**src/rtl/ctrino_timer_pkg.sv**
```systemverilog
// Shared types and constants for the timer compare/interrupt stage.
//   Latency: n/a (types, constants and pure helper functions only).
//   Backpressure: n/a.
// Contents: register index enum, FSM state enum, CTRL register layout,
//           compare reset value and register read-word formatting helpers.
package ctrino_timer_pkg;

  // Count/compare width and prescaler width. The compare value is split into
  // two 32-bit register halves, so the width is fixed at 64.
  localparam int TMR_WIDTH   = 64;
  localparam int TMR_PRESC_W = 8;
  localparam int REG_W       = 32;

  // Software register map.
  typedef enum logic [2:0] {
    CMP_LO = 3'd0,
    CMP_HI = 3'd1,
    CTRL   = 3'd2,
    STATUS = 3'd3,
    PER_LO = 3'd4,
    PER_HI = 3'd5
  } reg_addr_e;

  // Compare FSM. The encoding is software-visible in STATUS[2:1].
  typedef enum logic [1:0] {
    IDLE  = 2'd0,
    ARMED = 2'd1,
    FIRED = 2'd2
  } state_e;

  // CTRL register layout: [0] EN, [1] IRQ_EN, [15:8] PRESC; other bits read 0.
  typedef struct packed {
    logic [TMR_PRESC_W-1:0] presc;
    logic [5:0]             rsvd;
    logic                   irq_en;
    logic                   en;
  } ctrl_t;

  // Compare value after reset: all-ones, so nothing fires until software
  // programs a real target.
  localparam logic [TMR_WIDTH-1:0] CMP_RESET = '1;

  // CTRL read word: the struct occupies the low 16 bits.
  function automatic logic [REG_W-1:0] ctrl_word(input ctrl_t c);
    return {16'b0, c};
  endfunction

  // STATUS read word: [0] PEND, [2:1] FSM state.
  function automatic logic [REG_W-1:0] status_word(input state_e s, input logic pend);
    return {29'b0, s, pend};
  endfunction

endpackage

```
**src/rtl/timer_cmp_if.sv**
```systemverilog
// Software register port of the timer compare stage.
//   Latency: read data one cycle after rd_addr; writes take effect on the strobe edge.
//   Backpressure: none; every write strobe and every read address is accepted.
// Signals: wr_en/wr_addr/wr_data (write strobe, index, data),
//          rd_addr (read index), rd_data (registered read data).
interface timer_cmp_if;
  logic        wr_en;
  logic [2:0]  wr_addr;
  logic [31:0] wr_data;
  logic [2:0]  rd_addr;
  logic [31:0] rd_data;

  // Software side (bus master / testbench).
  modport master (
    output wr_en,
    output wr_addr,
    output wr_data,
    output rd_addr,
    input  rd_data
  );

  // Timer side.
  modport slave (
    input  wr_en,
    input  wr_addr,
    input  wr_data,
    input  rd_addr,
    output rd_data
  );
endinterface

```
**src/rtl/timer_prescaler.sv**
```systemverilog
// Prescaler: produces a one-cycle tick every presc+1 cycles while en is high.
//   Latency: tick is combinational from the count register and en; first tick presc+1 cycles after en rises.
//   Backpressure: none; en low clears the count and forces tick low.
// Ports: clk, reset (sync, active-high), en (run), presc (period-1), tick (enable pulse).
module timer_prescaler #(
  parameter int W = 8
) (
  input  logic         clk,
  input  logic         reset,
  input  logic         en,
  input  logic [W-1:0] presc,
  output logic         tick
);

  logic [W-1:0] cnt_q;

  // Gating with en keeps tick low on the cycle EN drops, before cnt clears.
  assign tick = en && (cnt_q == presc);

  always_ff @(posedge clk) begin
    if (reset || !en) begin
      cnt_q <= '0;
    end else if (tick) begin
      cnt_q <= '0;
    end else begin
      cnt_q <= cnt_q + 1'b1;
    end
  end

endmodule

```
**src/rtl/timer_cmp.sv**
```systemverilog
// Timer compare/interrupt stage: prescaled tick to the counter, 64-bit compare, level irq.
//   Latency: irq_o one cycle after the matching count_i; rd_data one cycle after rd_addr.
//   Backpressure: none; register writes and acks are always accepted.
// Ports: clk, reset (sync, active-high); count_i (counter value); tick_o (counter enable pulse);
//        bus (register write/read port, slave side); irq_o (level interrupt); irq_ack_i (ack pulse).
// Build option: TIMER_PERIODIC_EN adds the period register (PER_LO/PER_HI) and auto-reload.
module timer_cmp
  import ctrino_timer_pkg::*;
#(
  parameter int WIDTH   = TMR_WIDTH,
  parameter int PRESC_W = TMR_PRESC_W
) (
  input  logic             clk,
  input  logic             reset,
  input  logic [WIDTH-1:0] count_i,
  output logic             tick_o,
  timer_cmp_if.slave       bus,
  output logic             irq_o,
  input  logic             irq_ack_i
);

  // ---------------------------------------------------------------------
  // State
  // ---------------------------------------------------------------------
  logic [WIDTH-1:0] cmp_q,  cmp_d;
  logic [REG_W-1:0] lo_q,   lo_d;
  ctrl_t            ctrl_q, ctrl_d;
  logic             pend_q, pend_d;
  logic             irq_q;
  logic [REG_W-1:0] rd_q,   rd_d;
  state_e           state_q, state_d;

  // ---------------------------------------------------------------------
  // Write decode
  // ---------------------------------------------------------------------
  logic lo_wr, commit, ctrl_wr, stat_wr;

  assign lo_wr   = bus.wr_en && (bus.wr_addr == CMP_LO);
  assign commit  = bus.wr_en && (bus.wr_addr == CMP_HI);
  assign ctrl_wr = bus.wr_en && (bus.wr_addr == CTRL);
  assign stat_wr = bus.wr_en && (bus.wr_addr == STATUS);

  // ---------------------------------------------------------------------
  // Compare. Only ARMED compares, so a count that wraps or counts back
  // down past cmp while FIRED cannot raise a second event.
  // ---------------------------------------------------------------------
  logic fire;
  logic reload;

  assign fire = (state_q == ARMED) && (count_i >= cmp_q);

`ifdef TIMER_PERIODIC_EN
  // Period register: PER_LO stages, PER_HI commits both halves together.
  logic [REG_W-1:0] per_lo_q;
  logic [WIDTH-1:0] period_q;

  always_ff @(posedge clk) begin
    if (reset) begin
      per_lo_q <= '0;
      period_q <= '0;
    end else if (bus.wr_en && (bus.wr_addr == PER_LO)) begin
      per_lo_q <= bus.wr_data;
    end else if (bus.wr_en && (bus.wr_addr == PER_HI)) begin
      period_q <= {bus.wr_data, per_lo_q};
    end
  end

  // A zero period degenerates to one-shot behaviour.
  assign reload = fire && (period_q != '0);
`else
  assign reload = 1'b0;
`endif

  // ---------------------------------------------------------------------
  // Register next-state
  // ---------------------------------------------------------------------
  always_comb begin
    lo_d   = lo_q;
    cmp_d  = cmp_q;
    ctrl_d = ctrl_q;
    pend_d = pend_q;

    if (lo_wr) begin
      lo_d = bus.wr_data;
    end

    // A software commit overrides an auto-reload in the same cycle: the
    // freshly written target is what software expects to be armed.
    if (commit) begin
      cmp_d = {bus.wr_data, lo_q};
    end
`ifdef TIMER_PERIODIC_EN
    else if (reload) begin
      cmp_d = cmp_q + period_q;
    end
`endif

    if (ctrl_wr) begin
      ctrl_d.presc  = bus.wr_data[8 +: TMR_PRESC_W];
      ctrl_d.rsvd   = '0;
      ctrl_d.irq_en = bus.wr_data[1];
      ctrl_d.en     = bus.wr_data[0];
    end

    // Clear first, then fire, so a fire coinciding with a clear is not lost.
    if (irq_ack_i || (stat_wr && bus.wr_data[0])) begin
      pend_d = 1'b0;
    end
    if (fire) begin
      pend_d = 1'b1;
    end
  end

  always_ff @(posedge clk) begin
    if (reset) begin
      lo_q   <= '0;
      cmp_q  <= CMP_RESET;
      ctrl_q <= '0;
      pend_q <= 1'b0;
      irq_q  <= 1'b0;
    end else begin
      lo_q   <= lo_d;
      cmp_q  <= cmp_d;
      ctrl_q <= ctrl_d;
      pend_q <= pend_d;
      // Built from next-state values so irq_o lines up with PEND.
      irq_q  <= pend_d && ctrl_d.irq_en;
    end
  end

  assign irq_o = irq_q;

  // ---------------------------------------------------------------------
  // FSM
  // ---------------------------------------------------------------------
  always_ff @(posedge clk) begin
    if (reset) begin
      state_q <= IDLE;
    end else begin
      state_q <= state_d;
    end
  end

  always_comb begin
    state_d = state_q;
    if (ctrl_wr && !bus.wr_data[0]) begin
      // Disabling always parks the FSM; PEND is left for software.
      state_d = IDLE;
    end else begin
      case (state_q)
        IDLE: begin
          if ((commit && ctrl_q.en) || (ctrl_wr && bus.wr_data[0] && !ctrl_q.en)) begin
            state_d = ARMED;
          end
        end
        ARMED: begin
          // Reload or a fresh commit keeps the compare live.
          if (fire && !reload && !commit) begin
            state_d = FIRED;
          end
        end
        FIRED: begin
          if (commit) begin
            state_d = ARMED;
          end
        end
        default: state_d = IDLE;
      endcase
    end
  end

  // ---------------------------------------------------------------------
  // Read port: sampled from current register values, so a same-cycle write
  // to the read address shows up one read later.
  // ---------------------------------------------------------------------
  always_comb begin
    rd_d = '0;
    case (bus.rd_addr)
      CMP_LO:  rd_d = cmp_q[REG_W-1:0];
      CMP_HI:  rd_d = cmp_q[WIDTH-1:REG_W];
      CTRL:    rd_d = ctrl_word(ctrl_q);
      STATUS:  rd_d = status_word(state_q, pend_q);
`ifdef TIMER_PERIODIC_EN
      PER_LO:  rd_d = period_q[REG_W-1:0];
      PER_HI:  rd_d = period_q[WIDTH-1:REG_W];
`endif
      default: rd_d = '0;
    endcase
  end

  always_ff @(posedge clk) begin
    if (reset) begin
      rd_q <= '0;
    end else begin
      rd_q <= rd_d;
    end
  end

  assign bus.rd_data = rd_q;

  // ---------------------------------------------------------------------
  // Prescaler
  // ---------------------------------------------------------------------
  timer_prescaler #(
    .W (PRESC_W)
  ) u_presc (
    .clk   (clk),
    .reset (reset),
    .en    (ctrl_q.en),
    .presc (ctrl_q.presc),
    .tick  (tick_o)
  );

endmodule

```
**src/flat_wrapper.sv**
```systemverilog
// flat-port wrapper written by rule: the top's interface ports become plain ports
module timer_cmp_flat import ctrino_timer_pkg::*;
#(
  parameter int WIDTH   = TMR_WIDTH,
  parameter int PRESC_W = TMR_PRESC_W
)
  (clk, reset, count_i, tick_o, irq_o, irq_ack_i, bus_wr_en, bus_wr_addr, bus_wr_data, bus_rd_addr, bus_rd_data);
  timer_cmp_if bus_i ();
  input  logic clk;
  input  logic reset;
  input  logic [WIDTH-1:0] count_i;
  output logic tick_o;
  output logic irq_o;
  input  logic irq_ack_i;
  input wire logic [$bits(bus_i.wr_en)-1:0] bus_wr_en;
  input wire logic [$bits(bus_i.wr_addr)-1:0] bus_wr_addr;
  input wire logic [$bits(bus_i.wr_data)-1:0] bus_wr_data;
  input wire logic [$bits(bus_i.rd_addr)-1:0] bus_rd_addr;
  output wire logic [$bits(bus_i.rd_data)-1:0] bus_rd_data;
  assign bus_i.wr_en = bus_wr_en;
  assign bus_i.wr_addr = bus_wr_addr;
  assign bus_i.wr_data = bus_wr_data;
  assign bus_i.rd_addr = bus_rd_addr;
  assign bus_rd_data = bus_i.rd_data;
  timer_cmp #(.WIDTH(WIDTH), .PRESC_W(PRESC_W)) u_core (.clk(clk), .reset(reset), .count_i(count_i), .tick_o(tick_o), .bus(bus_i), .irq_o(irq_o), .irq_ack_i(irq_ack_i));
endmodule
```
**config.mk**
```make
export PLATFORM = asap7
export DESIGN_NAME = timer_cmp_flat
export DESIGN_NICKNAME = d
export VERILOG_FILES = /design/src/rtl/ctrino_timer_pkg.sv /design/src/rtl/timer_cmp_if.sv /design/src/rtl/timer_prescaler.sv /design/src/rtl/timer_cmp.sv /design/src/flat_wrapper.sv
export SDC_FILE = /design/constraint.sdc
export NUM_CORES = 1
export LEC_CHECK = 0
export BUFFER_PORTS_ARGS = -buffer_cell BUFx2_ASAP7_75t_R
export CORE_ASPECT_RATIO = 0.6
export CORE_MARGIN = 2
export CORE_UTILIZATION = 25
export CORNER = BC
export CTS_BUF_LIST = BUFx2_ASAP7_75t_R
export DETAILED_ROUTE_END_ITERATION = 8
export PLACE_DENSITY = 0.43
export SLEW_MARGIN = 20
export SYNTH_ARGS = -nofsm -noshare
export SYNTH_HDL_FRONTEND = slang
export SYNTH_SLANG_ARGS = --single-unit
```
**constraint.sdc**
```tcl
# times in ps, capacitances in fF
create_clock -name clk -period 590 [get_ports clk]
set_input_delay 29.5 -clock clk [delete_from_list [all_inputs] [get_ports clk]]
set_output_delay 29.5 -clock clk [all_outputs]
set_load 5 [all_outputs]
```
**asap7_excerpts/config.mk**
```make
# From asap7/config.mk (excerpt)
# The design's config.mk overrides what is set with ?=.
export DONT_USE_CELLS          = *x1p*_ASAP7* *xp*_ASAP7*
export DONT_USE_CELLS          += SDF* ICG*
export IO_PLACER_H             ?= M4
export IO_PLACER_V             ?= M5
export PLACE_DENSITY ?= 0.60
export MIN_ROUTING_LAYER       ?= M2
export MIN_CLK_ROUTING_LAYER   ?= M4
export MAX_ROUTING_LAYER       ?= M7
```
**asap7_excerpts/tech.lef**
```lef
# From asap7/lef/asap7_tech_1x_201209.lef (excerpt)
LAYER M1
  TYPE ROUTING ;
  DIRECTION VERTICAL ;
  PITCH 0.036 ;
  WIDTH 0.018 ;
END M1
LAYER M2
  TYPE ROUTING ;
  DIRECTION HORIZONTAL ;
  WIDTH 0.018 ;
  PITCH 0.045 0.036 ;
END M2
LAYER M3
  TYPE ROUTING ;
  DIRECTION VERTICAL ;
  PITCH 0.036 ;
  WIDTH 0.018 ;
END M3
LAYER M4
  TYPE ROUTING ;
  DIRECTION HORIZONTAL ;
  PITCH 0.048 ;
  WIDTH 0.024 ;
END M4
LAYER M5
  TYPE ROUTING ;
  DIRECTION VERTICAL ;
  PITCH 0.048 ;
  WIDTH 0.024 ;
END M5
LAYER M6
  TYPE ROUTING ;
  DIRECTION HORIZONTAL ;
  PITCH 0.064 ;
  WIDTH 0.032 ;
END M6
LAYER M7
  TYPE ROUTING ;
  DIRECTION VERTICAL ;
  PITCH 0.064 ;
  WIDTH 0.032 ;
  TYPE ROUTING ;
  DIRECTION VERTICAL ;
END M7
# From asap7/lef/asap7sc7p5t_28_R_1x_220121a.lef (excerpt)
SITE asap7sc7p5t
  CLASS CORE ;
  SIZE 0.054 BY 0.270 ;
END asap7sc7p5t
```
**asap7_excerpts/setRC.tcl**
```tcl
# From asap7/setRC.tcl (excerpt)
# Resistance in kohm and capacitance in fF, per um of wire. Final timing uses extracted values instead.
set_layer_rc -layer M2 -resistance 4.62311E-02 -capacitance 1.84542E-01
set_layer_rc -layer M3 -resistance 3.63251E-02 -capacitance 1.53955E-01
set_layer_rc -layer M4 -resistance 2.03083E-02 -capacitance 1.89434E-01
set_layer_rc -layer M5 -resistance 1.93005E-02 -capacitance 1.71593E-01
set_layer_rc -layer M6 -resistance 1.18619E-02 -capacitance 1.76146E-01
set_layer_rc -layer M7 -resistance 1.25311E-02 -capacitance 1.47030E-01
set_wire_rc -signal -resistance 3.23151E-02 -capacitance 1.73323E-01
set_wire_rc -clock -resistance 5.13971E-02 -capacitance 1.44549E-01
```
**asap7_excerpts/cells.lib**
```liberty
/* Parts of the Liberty data used for synthesis and timing (excerpt, values as in the source). It
   holds, for a selection of cell families, the type with the most instances after synthesis of the
   first run. It also covers part of the worst setup path after layout of the first run. Some of
   that path's arcs have their delay table, with only the index points near the path's slews and
   loads. Of an arc's conditions, only those that set its delay on the path are kept. The other
   tables are samples, cut to their first index points. Units and nominal conditions, the same in
   each file, are given once. Other cells, attributes and tables are omitted. */
/* asap7/lib/NLDM/asap7sc7p5t_AO_RVT_FF_nldm_211120.lib.gz */
library (asap7sc7p5t_AO_RVT_FF_nldm_211120) {
  delay_model : table_lookup;
  capacitive_load_unit (1,ff);
  leakage_power_unit : "1pW";
  time_unit : "1ps";
  voltage_unit : "1V";
  input_threshold_pct_fall : 50;
  input_threshold_pct_rise : 50;
  nom_temperature : 0;
  nom_voltage : 0.77;
  output_threshold_pct_fall : 50;
  output_threshold_pct_rise : 50;
  slew_lower_threshold_pct_fall : 10;
  slew_lower_threshold_pct_rise : 10;
  slew_upper_threshold_pct_fall : 90;
  slew_upper_threshold_pct_rise : 90;
  operating_conditions (PVT_0P77V_0C) {
    process : 1;
    temperature : 0;
    voltage : 0.77;
  }
  lu_table_template (delay_template_7x7_x1) {
    variable_1 : input_net_transition;
    variable_2 : total_output_net_capacitance;
  }
  cell (AO21x1_ASAP7_75t_R) {
    area : 0.08748;
    leakage_power () {
      value : 82.0151;
    }
    pin (Y) {
      direction : output;
      function : "(A1 * A2) + (B)";
      timing () {
        related_pin : "B";
        timing_sense : positive_unate;
        timing_type : combinational;
        when : "(!A1 * A2)";
        cell_fall (delay_template_7x7_x1) {
          index_1 ("5, 10");
          index_2 ("0.72, 1.44, 2.88");
          values ( \
            "14.9859, 17.1689, 20.9613", \
            "16.1007, 18.2854, 22.0666" \
          );
        }
      }
    }
    pin (A1) {
      direction : input;
      capacitance : 0.620008;
      rise_capacitance : 0.620008;
      fall_capacitance : 0.611597;
    }
    pin (A2) {
      direction : input;
      capacitance : 0.634173;
      rise_capacitance : 0.634173;
      fall_capacitance : 0.634001;
    }
    pin (B) {
      direction : input;
      capacitance : 0.634463;
      rise_capacitance : 0.626818;
      fall_capacitance : 0.634463;
    }
  }
}
/* asap7/lib/NLDM/asap7sc7p5t_INVBUF_RVT_FF_nldm_220122.lib.gz */
library (asap7sc7p5t_INVBUF_RVT_FF_nldm_211120) {
  lu_table_template (delay_template_7x7_x1) {
    variable_1 : input_net_transition;
    variable_2 : total_output_net_capacitance;
  }
  cell (BUFx2_ASAP7_75t_R) {
    area : 0.0729;
    pin (Y) {
      direction : output;
      function : "A";
      timing () {
        related_pin : "A";
        timing_sense : positive_unate;
        timing_type : combinational;
        cell_rise (delay_template_7x7_x1) {
          index_1 ("10, 20, 40");
          index_2 ("2.88, 5.76, 11.52");
          values ( \
            "16.6819, 20.7855, 28.5441", \
            "19.4002, 23.4934, 31.2509", \
            "23.184, 27.2907, 35.1222" \
          );
        }
      }
    }
    pin (A) {
      direction : input;
      capacitance : 0.577042;
      rise_capacitance : 0.577042;
      fall_capacitance : 0.576706;
    }
  }
}
/* asap7/lib/NLDM/asap7sc7p5t_OA_RVT_FF_nldm_211120.lib.gz */
library (asap7sc7p5t_OA_RVT_FF_nldm_211120) {
  cell (OA211x2_ASAP7_75t_R) {
    area : 0.11664;
    leakage_power () {
      value : 109.87;
    }
    pin (Y) {
      direction : output;
      function : "(A1 * B * C) + (A2 * B * C)";
    }
    pin (A1) {
      direction : input;
      capacitance : 0.541166;
      rise_capacitance : 0.536639;
      fall_capacitance : 0.541166;
    }
    pin (A2) {
      direction : input;
      capacitance : 0.570419;
      rise_capacitance : 0.570067;
      fall_capacitance : 0.570419;
    }
    pin (B) {
      direction : input;
      capacitance : 0.437017;
      rise_capacitance : 0.437017;
      fall_capacitance : 0.430291;
    }
    pin (C) {
      direction : input;
      capacitance : 0.447261;
      rise_capacitance : 0.447261;
      fall_capacitance : 0.439142;
    }
  }
}
/* asap7/lib/NLDM/asap7sc7p5t_SIMPLE_RVT_FF_nldm_211120.lib.gz */
library (asap7sc7p5t_SIMPLE_RVT_FF_nldm_250407) {
  lu_table_template (delay_template_7x7) {
    variable_1 : input_net_transition;
    variable_2 : total_output_net_capacitance;
  }
  cell (AND2x2_ASAP7_75t_R) {
    area : 0.08748;
    cell_leakage_power : 91.3895;
    leakage_power () {
      value : 91.3895;
    }
    pin (Y) {
      direction : output;
      function : "(A * B)";
    }
    pin (A) {
      direction : input;
      capacitance : 0.565527;
      rise_capacitance : 0.565527;
      fall_capacitance : 0.554236;
    }
    pin (B) {
      direction : input;
      capacitance : 0.577011;
      rise_capacitance : 0.576139;
      fall_capacitance : 0.577011;
    }
  }
  cell (AND5x2_ASAP7_75t_R) {
    area : 0.2916;
    pin (Y) {
      direction : output;
      function : "(A * B * C * D * E)";
      timing () {
        related_pin : "A";
        timing_sense : positive_unate;
        timing_type : combinational;
        cell_rise (delay_template_7x7) {
          index_1 ("5, 10, 20");
          index_2 ("5.76, 11.52");
          values ( \
            "29.0458, 38.1173", \
            "30.2261, 39.3147", \
            "32.7199, 41.7832" \
          );
        }
      }
    }
    pin (A) {
      direction : input;
      capacitance : 1.08663;
      rise_capacitance : 1.08328;
      fall_capacitance : 1.08663;
    }
    pin (B) {
      direction : input;
      capacitance : 1.0386;
      rise_capacitance : 1.0386;
      fall_capacitance : 1.00759;
    }
    pin (C) {
      direction : input;
      capacitance : 1.07039;
      rise_capacitance : 1.07039;
      fall_capacitance : 1.03911;
    }
    pin (D) {
      direction : input;
      capacitance : 1.03709;
      rise_capacitance : 1.03709;
      fall_capacitance : 1.00225;
    }
    pin (E) {
      direction : input;
      capacitance : 1.02537;
      rise_capacitance : 1.02537;
      fall_capacitance : 0.990492;
    }
  }
  cell (NAND2x1_ASAP7_75t_R) {
    area : 0.08748;
    cell_leakage_power : 73.0228;
    leakage_power () {
      value : 73.0228;
    }
    pin (Y) {
      direction : output;
      function : "(!A) + (!B)";
    }
    pin (A) {
      direction : input;
      capacitance : 1.07898;
      rise_capacitance : 1.07898;
      fall_capacitance : 1.04531;
    }
    pin (B) {
      direction : input;
      capacitance : 1.08055;
      rise_capacitance : 1.07894;
      fall_capacitance : 1.08055;
    }
  }
  cell (XOR2x2_ASAP7_75t_R) {
    area : 0.16038;
    pin (Y) {
      direction : output;
      function : "(A * !B) + (!A * B)";
      timing () {
        related_pin : "B";
        timing_sense : non_unate;
        timing_type : combinational;
        cell_fall (delay_template_7x7) {
          index_1 ("20, 40");
          index_2 ("1.44, 2.88");
          values ( \
            "22.293, 24.8665", \
            "26.215, 28.8467" \
          );
        }
      }
    }
    pin (A) {
      direction : input;
      capacitance : 0.995826;
      rise_capacitance : 0.918719;
      fall_capacitance : 0.995826;
    }
    pin (B) {
      direction : input;
      capacitance : 1.08174;
      rise_capacitance : 1.08174;
      fall_capacitance : 1.0752;
    }
  }
}
/* asap7/lib/NLDM/asap7sc7p5t_SEQ_RVT_FF_nldm_220123.lib */
library (asap7sc7p5t_SEQ_RVT_FF_nldm_220123) {
  lu_table_template (delay_template_7x7) {
    variable_1 : input_net_transition;
    variable_2 : total_output_net_capacitance;
  }
  power_lut_template (passive_power_template_7x1) {
    variable_1 : input_transition_time;
  }
  cell (DFFHQNx1_ASAP7_75t_R) {
    area : 0.2916;
    leakage_power () {
      value : 150.698;
    }
    pin (QN) {
      direction : output;
      function : "IQN";
      timing () {
        related_pin : "CLK";
        timing_sense : non_unate;
        timing_type : rising_edge;
        cell_rise (delay_template_7x7) {
          index_1 ("20, 40");
          index_2 ("2.88, 5.76, 11.52");
          values ( \
            "46.6707, 55.7888, 71.7458", \
            "50.3807, 59.4977, 75.4545" \
          );
        }
      }
    }
    pin (CLK) {
      direction : input;
      capacitance : 0.52201;
      rise_capacitance : 0.517449;
      fall_capacitance : 0.52201;
      internal_power () {
        when : "(!D * !QN)";
        fall_power (passive_power_template_7x1) {
          index_1 ("5, 10");
          values ( \
            "0.729938, 0.724046" \
          );
        }
      }
    }
    pin (D) {
      direction : input;
      capacitance : 0.62135;
      rise_capacitance : 0.62135;
      fall_capacitance : 0.619256;
    }
    ff (IQN,IQNN) {
      clocked_on : "CLK";
      next_state : "!D";
    }
  }
}
```
Use of the excerpt's cells after synthesis of the first run --
Cells by type:
- DFFHQNx1 | count 150, area 43.740 µm²
- NAND2x1 | count 121, area 10.585 µm²
- AND2x2 | count 82, area 7.173 µm²
- AO21x1 | count 80, area 6.998 µm²
- OA211x2 | count 70, area 8.165 µm²
- BUFx2 | count 47, area 3.426 µm²
- XOR2x2 | count 42, area 6.736 µm²
- AND5x2 | count 1, area 0.292 µm²
- other types (28) | count 240, area 24.830 µm²
- all cells | count 833, area 111.945 µm²

Slew, load and delay along the final worst setup path of the first run --
Loads are pin plus wire capacitance. Wire resistance can move a delay away from a plain table lookup.
Start of the path: path kind reg2out, clock arrival at the launching flip-flop 63.4 ps
Arc by arc:
- DFFHQNx1 | arc CLK -> QN, transitions rise -> rise, input wire delay 0.0 ps, input transition 31.6 ps, load 3.71 fF, cell delay 51.3 ps, arrival at the output 114.7 ps
- XOR2x2 | arc B -> Y, transitions rise -> fall, input wire delay 0.2 ps, input transition 31.3 ps, load 0.68 fF, cell delay 23.1 ps, arrival at the output 138.1 ps
- AO21x1 | arc B -> Y, transitions fall -> fall, input wire delay 0.0 ps, input transition 6.9 ps, load 0.86 fF, cell delay 15.8 ps, arrival at the output 153.9 ps
- OR4x1 | arc C -> Y, transitions fall -> fall, input wire delay 0.1 ps, input transition 8.3 ps, load 0.71 fF, cell delay 25.5 ps, arrival at the output 179.5 ps
- INVx1 | arc A -> Y, transitions fall -> rise, input wire delay 0.0 ps, input transition 10.3 ps, load 1.14 fF, cell delay 7.9 ps, arrival at the output 187.5 ps
- AND5x2 | arc A -> Y, transitions rise -> rise, input wire delay 0.1 ps, input transition 9.8 ps, load 2.46 fF, cell delay 24.9 ps, arrival at the output 212.5 ps
- BUFx2 | arc A -> Y, transitions rise -> rise, input wire delay 0.3 ps, input transition 14.9 ps, load 5.56 fF, cell delay 21.2 ps, arrival at the output 233.9 ps
End of the path: data arrival time 235.1 ps, required time 560.5 ps, path slack 325.4 ps

==> results of run 1 <==
-- repair_timing --
item                                   4_1_cts  5_1_grt
setup buffers                                0        0
endpoints found under the hold margin       75       28
hold buffers                                64       27
-- Yosys cell counts, drive strengths merged, types with 2 or more instances --
cell type and number:
OR3 10, OR4 2, XNOR2 4, AND2 82, AO211 2, AOI21 2, AO21 80, NAND2 121
AND4 14, MAJ 7, INV 49, NOR2 14, XOR2 49, AO22 13, OR2 36, OA211 70
AO221 15, OAI21 6, BUF 47, OAI22 31, OA21 5, DFFHQN 150, AND3 15, AND5 3
-- worst reg2reg max path, stage delays in order, from the launching register on --
cell and delay [ps]:
DFFHQNx1 57, XNOR2x2 31, OR5x1 35, OAI21x1 7
AO21x1 22, AO211x2 28, AO21x1 19, AO211x2 26
AND3x2 20
-- per-layer routing --
| metal | share of wire (%) | vias up |
|---|---|---|
| M1 | - | 3277 |
| M2 | 46 | 4424 |
| M3 | 42 | 328 |
| M4 | 6.5 | 110 |
| M5 | 5.7 | 0 |
| M6 | 0 | 0 |
| M7 | 0 | - |
-- power groups by stage --
stage / registers [W] / logic [W] / clock network (W)
finish: 0.000410 / 0.000137 / 0.000215
detailed placement: 0.000425 / 0.000125 / 0
floorplan: 0.000423 / 0.0000893 / 0
global placement: 0.000425 / 0.000125 / 0
global route: 0.000411 / 0.000145 / 0.000234
CTS: 0.000410 / 0.000135 / 0.000222
-- final cells by class --
type	count	area, um^2	share of cell area, %
clock buffers	21	1.53	1.15
clock inverters	11	0.962	0.725
well taps	151	4.40	3.32
flip-flops and latches	150	43.7	33.0
repair buffers	235	17.2	13.0
multi-input cells	587	62.7	47.2
inverters	49	2.16	1.63
-- registers in the layout (all words and copies together), names as in the netlist --
name and flops:
u_core.irq_o 1, u_core.state_q 2, u_core.cmp_q 64, u_core.ctrl_q 10, u_core.u_presc.cnt_q 8, u_core.pend_q 1
u_core.lo_q 32, u_core.bus.rd_data 32
-- cell families (layout without fill, tap and decap cells) --
group           count (synthesis)  in the layout  share of synthesized area [%]
xor+xnor                       53             53                           7.68
simple gates                  299            299                           24.0
flops                         150            150                           39.1
fa+ha+maj                       7              7                          0.821
buf+inv                        96            316                           4.98
compound gates                228            228                           23.4
-- metrics by stage --
stage	cells	total power (W)	setup slack [ps]	hold WS, ps
5_1_grt	1204	0.000790	311	0.104
3_5_place_dp	1081	0.000550	306	49.5
3_3_place_gp	1081	0.000550	306	49.8
6_report	1204	0.000762	325	7.43
4_1_cts	1177	0.000767	320	0.222
2_1_floorplan	833	0.000512	364	36.1
-- worst max-delay path by stage --
| stage | depth (start not counted) | endpoint | from |
|---|---|---|---|
| after floorplan | 7 | u_core.pend_q | u_core.cmp_q[55] |
| after global placement | 5 | u_core.lo_q[19] | reset |
| after detailed placement | 5 | u_core.lo_q[16] | reset |
| after CTS | 6 | tick_o | u_core.u_presc.cnt_q[3] |
| after global routing | 6 | tick_o | u_core.u_presc.cnt_q[3] |
| final | 6 | tick_o | u_core.u_presc.cnt_q[3] |
==> summary.md, run 1 <==
| Metric | Value |
|---|---|
| Post-synthesis register bit count | 150 |
| Commonest cells after routing, fill and taps aside | BUFx2, DFFHQNx1, NAND2x1 |
| Ports | 140 |
| GR Util M3 | under 10% |
| Gate Count Post-Synth | between 800 and 900 |
| Synth area leaders | DFFHQNx1, NAND2x1, OA211x2 |
| CTS tree | done |
| WP buf/inv | 2 |
| Fin. Hold Viols | 0 |
| GR Layer Usage M4 | under 10% |
| Static Leak | roughly 86 nW |
| DP HPWL | around 2.2 mm |
| # setup viols final | 0 |
| Commonest non-fill, non-tap cell in the layout | BUFx2 |
| Global-route wire length before repair | approximately 4.5 mm |
| Clock Path Buffers | 2 |
| Switching Share | a little under a third |
| Final core occ | between 30% and 40% |
| Final clock skew | between 5 and 6 ps |
| DP Area | ~120 um^2 |
| DRC viols | 0 |
| Final worst path period share | approximately 45% |
| Number of global-route vias before repair | between 7000 and 8000 |
| PostCTS Resize Cnt | 0 |
| # diodes | 0 |
| Die Width | 31.3 um |
| Layout area overhead | 18.5% |
| Worst r2r path cells | 8 |
| Setup TNS | 0 ps |
| Wire length on M2 | 1.42 mm |
| Critical Path RT | approximately 560 ps |
| R2R setup slack | about 330 ps |
| Worst hold path startpoint | bus_wr_data[19] |
| Syn nets | roughly 940 |
| CTS buffer count | 17 |
| # rows | 60 |
| Die area | about 640 um^2 |
| Final Cell Area | ~130 um^2 |
| Global-route M2 utilization | around 14% |
| Post-Route WL | about 3.1 mm |
| Hold Path Class | in -> reg |
| Status | finished clean |
| Mean Syn Cell Area | about 0.13 um^2 |
| Yosys top cell area share | around 39% |
| Synth Flop Type | DFFHQNx1 |
| Critical Path End Type | output pin |
| Latest clock arrival within the worst-skew pair | 65 ps |
| Power Density | ~5700 nW/um^2 |
| Initial core utilization | about a quarter |
| Seq pwr share | a little over half |
| Drt first pass iters | 4 |
| Reg clk slew, reported paths | 32 ps |
| Crit path DAT | between 200 and 250 ps |
| Comb pwr share | between 10% and 20% |
| Layout fillers | 2126 |
| Fraction of layout cells with a size suffix above 1 | between 40% and 50% |
| R2r startpoint | u_core.cmp_q[2] |
| CP Launch Type | register |
| Clk sink count | 150 |
| Vias | ~8100 |
| Synth cell types | 36 |
| Depth of the CTS H-tree | 4 |
| Worst slew pin tran | about 240 ps |
| Root Buffer | BUFx2 |
| Pins Over Slew Limit | 0 |
| Switching pwr | 0.000229 W |
| Post-synthesis sequential area ratio | 39.1% |
| Wire length on M3 | roughly 1.3 mm |
| ANT nets after route | 0 |
| DR WL/cell | ~2.6 um |
| Hold path depth | 4 |
| IO buf count | between 100 and 150 |
| CP cell instances | XOR2x2 -> AO21x1 -> OR4x1 -> INVx1 -> AND5x2 -> BUFx2 |
| M4 Wirelength | roughly 200 um |
| Fmax | about 3800 MHz |
| Setup Crit Path Kind | reg -> out |
| Tmin final | 265 ps |
| Nets | roughly 1100 |
| Reg-to-reg critical path endpoint | u_core.pend_q |
| Ys async rst share | 0% |
| Vias/cell | 6.76 |
| GRT overflow | 0 |
| Synth Cell Area | between 100 and 150 um^2 |
| Kind of cell adding the most delay to the critical path | flip-flops |
| Cell accounting for the most synthesized area | DFFHQNx1 |
| Relative slew margins | 26.1% |
| Max-Cap Viols | 0 |
| Gr busiest metal | M2 |
| Clock share of power | about 28% |
| Synthesis Warnings | 1 |
| Internal | approximately 0.00053 W |
| Chip height | around 20 um |
| RePlAce Congestion | between 0.5 and 0.6 |
| Iteration-0 DRC Markers | ~210 |
| WHS Endpoint | u_core.cmp_q[51] |
| Core region area | between 400 and 500 um^2 |
| Global Route Usage Sum | 5.73% |
| CP peak stage delay | a little over 50 ps |
| CP Max Fanout | 4 |
| Unrepaired setup endpoints after global routing | no |
| Max VDD drop | around 1.4 mV |
| Slowest cell on crit path | DFFHQNx1 |
| Largest net degree at the start of global routing | 65 |
(Power assumes the default switching activity.)
==> run 2: changes to the inputs <==
==> constraint.sdc (replaced) <==
# times in ps, capacitances in fF
create_clock -name clk -period 250 [get_ports clk]
set_input_delay 12.5 -clock clk [delete_from_list [all_inputs] [get_ports clk]]
set_output_delay 12.5 -clock clk [all_outputs]
set_load 5 [all_outputs]
==> summary.md, run 2 (synthesis results as in run 1) <==
| Metric | Value |
|---|---|
| Chip height | approximately 20 um |
| CTS tree | done |
| Layout area overhead | 25.8% |
| Power Density | 12900 nW/um^2 |
| Register area | 43.7 um^2 |
| Fraction of layout cells with a size suffix above 1 | a little over half |
| Post-Route WL | 3.33 mm |
| Depth of the CTS H-tree | 4 |
| Critical Path End Type | output pin |
| CTS buffer count | 17 |
| # setup viols final | 0 |
| Max VDD drop | approximately 3.5 mV |
| Largest net degree at the start of global routing | 38 |
| Setup TNS | 0 ps |
| Clk sink count | 150 |
| Crit path DAT | 224 ps |
| Ports | 140 |
| # rows | 60 |
| GRT overflow | 0 |
| Final clock skew | 5.89 ps |
| DRC viols | 0 |
| Worst r2r path cells | 8 |
| Reg-to-reg critical path endpoint | u_core.irq_o |
| PnR worst setup slack | around 14 ps |
| CP peak stage delay | between 40 and 50 ps |
| Worst slew pin tran | 108 ps |
| Global Route Usage Sum | between 6 and 7% |
| Slowest cell on crit path | DFFHQNx1 |
| Register with the most flip-flops | u_core.cmp_q |
| CP Max Fanout | 2 |
| Unrepaired setup endpoints after global routing | no |
| Relative slew margins | 66.4% |
| Commonest cells after routing, fill and taps aside | BUFx2, DFFHQNx1, NAND2x1 |
| ANT nets after route | 0 |
| Multi-input logic area | about 63 um^2 |
| Worst hold path startpoint | bus_wr_data[0] |
| DR WL/cell | 2.56 um |
| CP cell instances | XOR2x2 -> AO21x1 -> OR4x1 -> INVx1 -> AND5x2 -> BUFx6f |
| Nets | between 1000 and 1500 |
| Root Buffer | BUFx2 |
| Pre-CTS setup slack | 19.9 ps |
| Hold Path Class | in -> reg |
| Global-route wire length before repair | between 4 and 5 mm |
| Initial core utilization | ~25% |
| Clock Path Buffers | 2 |
| Kind of cell adding the most delay to the critical path | simple AND/OR/NAND/NOR gates |
| Commonest non-fill, non-tap cell in the layout | BUFx2 |
| Fmax | 4230 MHz |
| Vias/cell | around 6.8 |
| Pins Over Slew Limit | 0 |
| Vias | around 9000 |
| Reg clk slew, reported paths | around 32 ps |
| CP Launch Type | register |
| Tmin final | approximately 240 ps |
| Number of global-route vias before repair | 8098 |
| Layout fillers | 2194 |
| WHS Endpoint | u_core.state_q[1] |
| Status | finished clean |
| Max FFs per register | between 60 and 70 |
| Static Leak | roughly 95 nW |
| RePlAce Congestion | roughly 0.54 |
| Iteration-0 DRC Markers | ~250 |
| Fin. Hold Viols | 0 |
| WP buf/inv | 2 |
| Die Width | 31.3 um |
| Hold path depth | 5 |
| R2R setup slack | ~21 ps |
| Core region area | 441 um^2 |
| Drt first pass iters | 4 |
| Critical Path RT | approximately 240 ps |
| Final worst path period share | around 95% |
| Total power | roughly 0.0018 W |
| IO buf count | around 140 |
| DP HPWL | roughly 2.5 mm |
| Die area | roughly 640 um^2 |
| Latest clock arrival within the worst-skew pair | 66 ps |
| # diodes | 0 |
| Max-Cap Viols | 0 |
| R2r startpoint | u_core.cmp_q[6] |
| Setup Crit Path Kind | reg -> out |
run 2: power breakdown:
part           internal, W  leakage, nW  switching (W)
clock             0.000129         1.52       0.000364
combinational     0.000194         71.1       0.000161
sequential        0.000938         22.2      0.0000250
total              0.00126         94.8       0.000551
run 2: area by class of cell:
type	count	area share (%)
Inverter	49	1.53
Clock inverter	13	0.735
Timing Repair Buffer	335	18.1
Multi-Input combinational cell	587	44.5
Clock buffer	18	0.932
Sequential cell	150	31.1
Tap cell	151	3.13
run 2: worst max path at each step:
stage,start,end,slack [ps],cells past startpoint
floorplan,u_core.cmp_q[55],u_core.pend_q,24,7
global placement,u_core.cmp_q[6],u_core.pend_q,21,8
detailed placement,u_core.cmp_q[6],u_core.irq_o,20,8
CTS,u_core.ctrl_q[11],tick_o,4,6
global route,u_core.ctrl_q[11],tick_o,0.6,6
finish,u_core.u_presc.cnt_q[3],tick_o,14,6
run 2: what timing repair did:
item	in CTS	in global routing
hold endpoints to repair	95	3
gates resized for setup	0	3
hold buffers	150	3
setup buffers	2	0
endpoints found under the setup margin	1	1
pin swaps	0	0
run 2: worst min-delay path, stage by stage:
cell    delay [ps]
BUFx2           11
BUFx2           15
OA21x2          17
AND4x1          13
AO21x1          14
run 2: per-layer routing:
layer | wire length [um] | global-route usage (%) | up-vias
M1 | - | - | 3475
M2 | 1560 | 15.6 | 4867
M3 | 1360 | 10.6 | 364
M4 | 218 | 2.24 | 113
M5 | 194 | 2.31 | 2
M6 | 0 | 0 | 0
M7 | 0 | 0 | -
run 2: per-stage QoR:
step           hold slack [ps]  cells  cell area (um^2)  utilization, %
2_1_floorplan             19.1    833               112               -
3_3_place_gp              36.3   1117               127            28.8
3_5_place_dp              36.5   1117               127            28.8
4_1_cts                  0.132   1300               141            31.9
5_1_grt                 0.0998   1303               141            31.9
6_report                  5.03   1303               141            31.9
==> run 3: changes to the inputs <==
--- a/config.mk
+++ b/config.mk
@@ -16,4 +16,6 @@
 export SLEW_MARGIN = 20
 export SYNTH_ARGS = -nofsm -noshare
 export SYNTH_HDL_FRONTEND = slang
+export SYNTH_HIERARCHICAL = 1
+export SYNTH_MINIMUM_KEEP_SIZE = 0
 export SYNTH_SLANG_ARGS = --single-unit
==> summary.md, run 3 <==
| Metric | Value |
|---|---|
| R2r startpoint | u_core/cmp_q[61] |
| Commonest non-fill, non-tap cell in the layout | BUFx2 |
| Gate Count Post-Synth | between 800 and 900 |
| RePlAce Congestion | around 0.54 |
| Iteration-0 DRC Markers | roughly 130 |
| DRC viols | 0 |
| Critical Path RT | a little over 300 ps |
| Crit path DAT | 294 ps |
| Synth Cell Area | roughly 110 um^2 |
| Static Leak | approximately 95 nW |
| Fin. Hold Viols | 0 |
| DR WL/cell | roughly 2.5 um |
| Hold Path Class | in -> reg |
| Register with the most flip-flops | u_core/cmp_q |
| Unrepaired setup endpoints after global routing | no |
| CTS tree | done |
| Internal | 0.00125 W |
| Vias | 8699 |
| Largest net degree at the start of global routing | 48 |
| Tmin final | about 240 ps |
| CTS buffer count | 17 |
| # rows | 59 |
| Latest clock arrival within the worst-skew pair | ~65 ps |
| Post-synthesis sequential area ratio | 39.3% |
| Layout fillers | 2187 |
| Worst hold path startpoint | reset |
| Synth area leaders | DFFHQNx1, NAND2x1, OA211x2 |
| Synth cell types | 38 |
| Relative slew margins | 67.0% |
| DP HPWL | between 2 and 2.5 mm |
| Post-Route WL | roughly 3.3 mm |
| Pins Over Slew Limit | 0 |
| Global-route wire length before repair | between 4 and 5 mm |
| Die Width | 31.2 um |
| Drt first pass iters | 4 |
| Clk sink count | 150 |
| ANT nets after route | 0 |
| Die area | 635 um^2 |
| IO buf count | 139 |
| Power Density | ~13000 nW/um^2 |
| CP Launch Type | register |
| Reg clk slew, reported paths | approximately 33 ps |
| Number of global-route vias before repair | ~8000 |
| Setup Crit Path Kind | reg -> reg |
| Hold path depth | 4 |
| Layout area overhead | 26.1% |
| Ys async rst share | 0% |
| Switching pwr | around 0.00055 W |
| Reg-to-reg critical path endpoint | u_core/pend_q |
| Mean Syn Cell Area | approximately 0.13 um^2 |
| Global Route Usage Sum | just over 6% |
| Nets | around 1200 |
| Final clock skew | ~6.1 ps |
| Status | finished clean |
| GRT overflow | 0 |
| Chip height | 20.3 um |
| Initial core utilization | 25.7% |
| DP Area | about 130 um^2 |
| WHS Endpoint | u_core/cmp_q[23] |
| Fraction of layout cells with a size suffix above 1 | 51.8% |
| Seq pwr share | 53.4% |
| Final core occ | 32.4% |
| Final Cell Area | about 140 um^2 |
| Ports | 140 |
| Max FFs per register | 64 |
| Vias/cell | around 6.7 |
| Worst slew pin tran | roughly 110 ps |
| Comb pwr share | 19.1% |
| Root Buffer | BUFx2 |
| Syn nets | 942 |
| Cell accounting for the most synthesized area | DFFHQNx1 |
| # setup viols final | 0 |
| Fmax | 4160 MHz |
| Switching Share | around 31% |
| Post-synthesis register bit count | 150 |
| Critical Path End Type | register |
| Register area | 43.8 um^2 |
| Clock share of power | 27.5% |
| Max VDD drop | 3.36 mV |
| Synthesis Warnings | 34 |
| Core region area | about 430 um^2 |
| CP Max Fanout | 4 |
| Depth of the CTS H-tree | 4 |
| Clock Path Buffers | 2 |
| Multi-input logic area | ~62 um^2 |
| Final worst path period share | 96.1% |
| Commonest cells after routing, fill and taps aside | BUFx2, NAND2x1, DFFHQNx1 |
| Synth top cells by count | DFFHQNx1, NAND2x1, AO21x1 |
| Synth Flop Type | DFFHQNx1 |
| # diodes | 0 |
| Yosys top cell area share | 39.3% |
| R2R setup slack | between 9 and 10 ps |
| Max-Cap Viols | 0 |
| Worst r2r path cells | 8 |
| Setup TNS | 0 ps |
-- run 3: cell type report --
type                       instances  area share (%)
timing repair buffer             333            18.3
clock inverter                    14           0.769
inverter                          56            1.75
clock buffer                      17           0.884
tap                              148            3.08
multi-input combinational        583            44.0
sequential                       150            31.2
-- run 3: kinds of logic after synthesis --
family | after synthesis | synth area share [%]
xor gates and xnor gates | 48 | 6.96
and+or+nand+nor | 300 | 24.1
adders and majority gates | 8 | 0.944
buffers and inverters | 103 | 5.37
AOI/OAI and AO/OA | 227 | 23.3
DFF | 150 | 39.3
-- run 3: worst max path at each step --
stage	from	endpoint	slack (ps)	cells past startpoint
after floorplan	u_core/cmp_q[63]	u_core/irq_o	24	8
after global placement	u_core/cmp_q[63]	u_core/pend_q	13	8
after detailed placement	u_core/cmp_q[63]	u_core/pend_q	13	8
after CTS	u_core/ctrl_q[13]	tick_o	0.7	6
after global routing	u_core/ctrl_q[12]	tick_o	0.02	6
final	u_core/cmp_q[61]	u_core/pend_q	10	8
-- run 3: critical path: stages (launching register included) --
cell and delay (ps):
DFFHQNx1 47, OR2x2 20, AND5x1 32, AND4x2 33
AND3x1 27, AO221x1 23, OR2x2 15, AO21x2 15
AO22x2 16
-- run 3: per-layer routing --
metal	global-route usage, %	vias up	wire (um)
M7	0	-	0
M6	0	0	0
M5	2.37	0	207
M4	1.89	109	194
M3	10.4	366	1320
M2	15.7	4746	1550
M1	-	3478	-
-- run 3: repair_timing --
action	4_1_cts	5_1_grt
hold buffers	144	5
endpoints found under the setup margin	1	1
hold endpoints to repair	107	5
pin swaps	0	1
cloned	0	0
resized for setup	4	3
setup buffers	5	5
-- run 3: per-stage QoR --
step / hold slack [ps] / instances / setup WS (ps) / total power [W]
after floorplan: 23.6 / 836 / 24.2 / 0.00119
after global placement: 36.3 / 1111 / 13.4 / 0.00129
after detailed placement: 36.3 / 1111 / 12.7 / 0.00129
after CTS: 0.147 / 1291 / 0.727 / 0.00181
after global routing: 0.391 / 1301 / 0.0236 / 0.00186
final: 4.11 / 1301 / 9.86 / 0.00180
-- run 3: power by group through the flow --
| stage | Combinational [W] | Sequential, W | Clock, W |
|---|---|---|---|
| floorplan | 0.000198 | 0.000995 | 0 |
| global placement | 0.000291 | 0.000996 | 0 |
| detailed placement | 0.000289 | 0.000996 | 0 |
| CTS | 0.000339 | 0.000960 | 0.000509 |
| global route | 0.000361 | 0.000963 | 0.000538 |
| finish | 0.000344 | 0.000960 | 0.000494 |
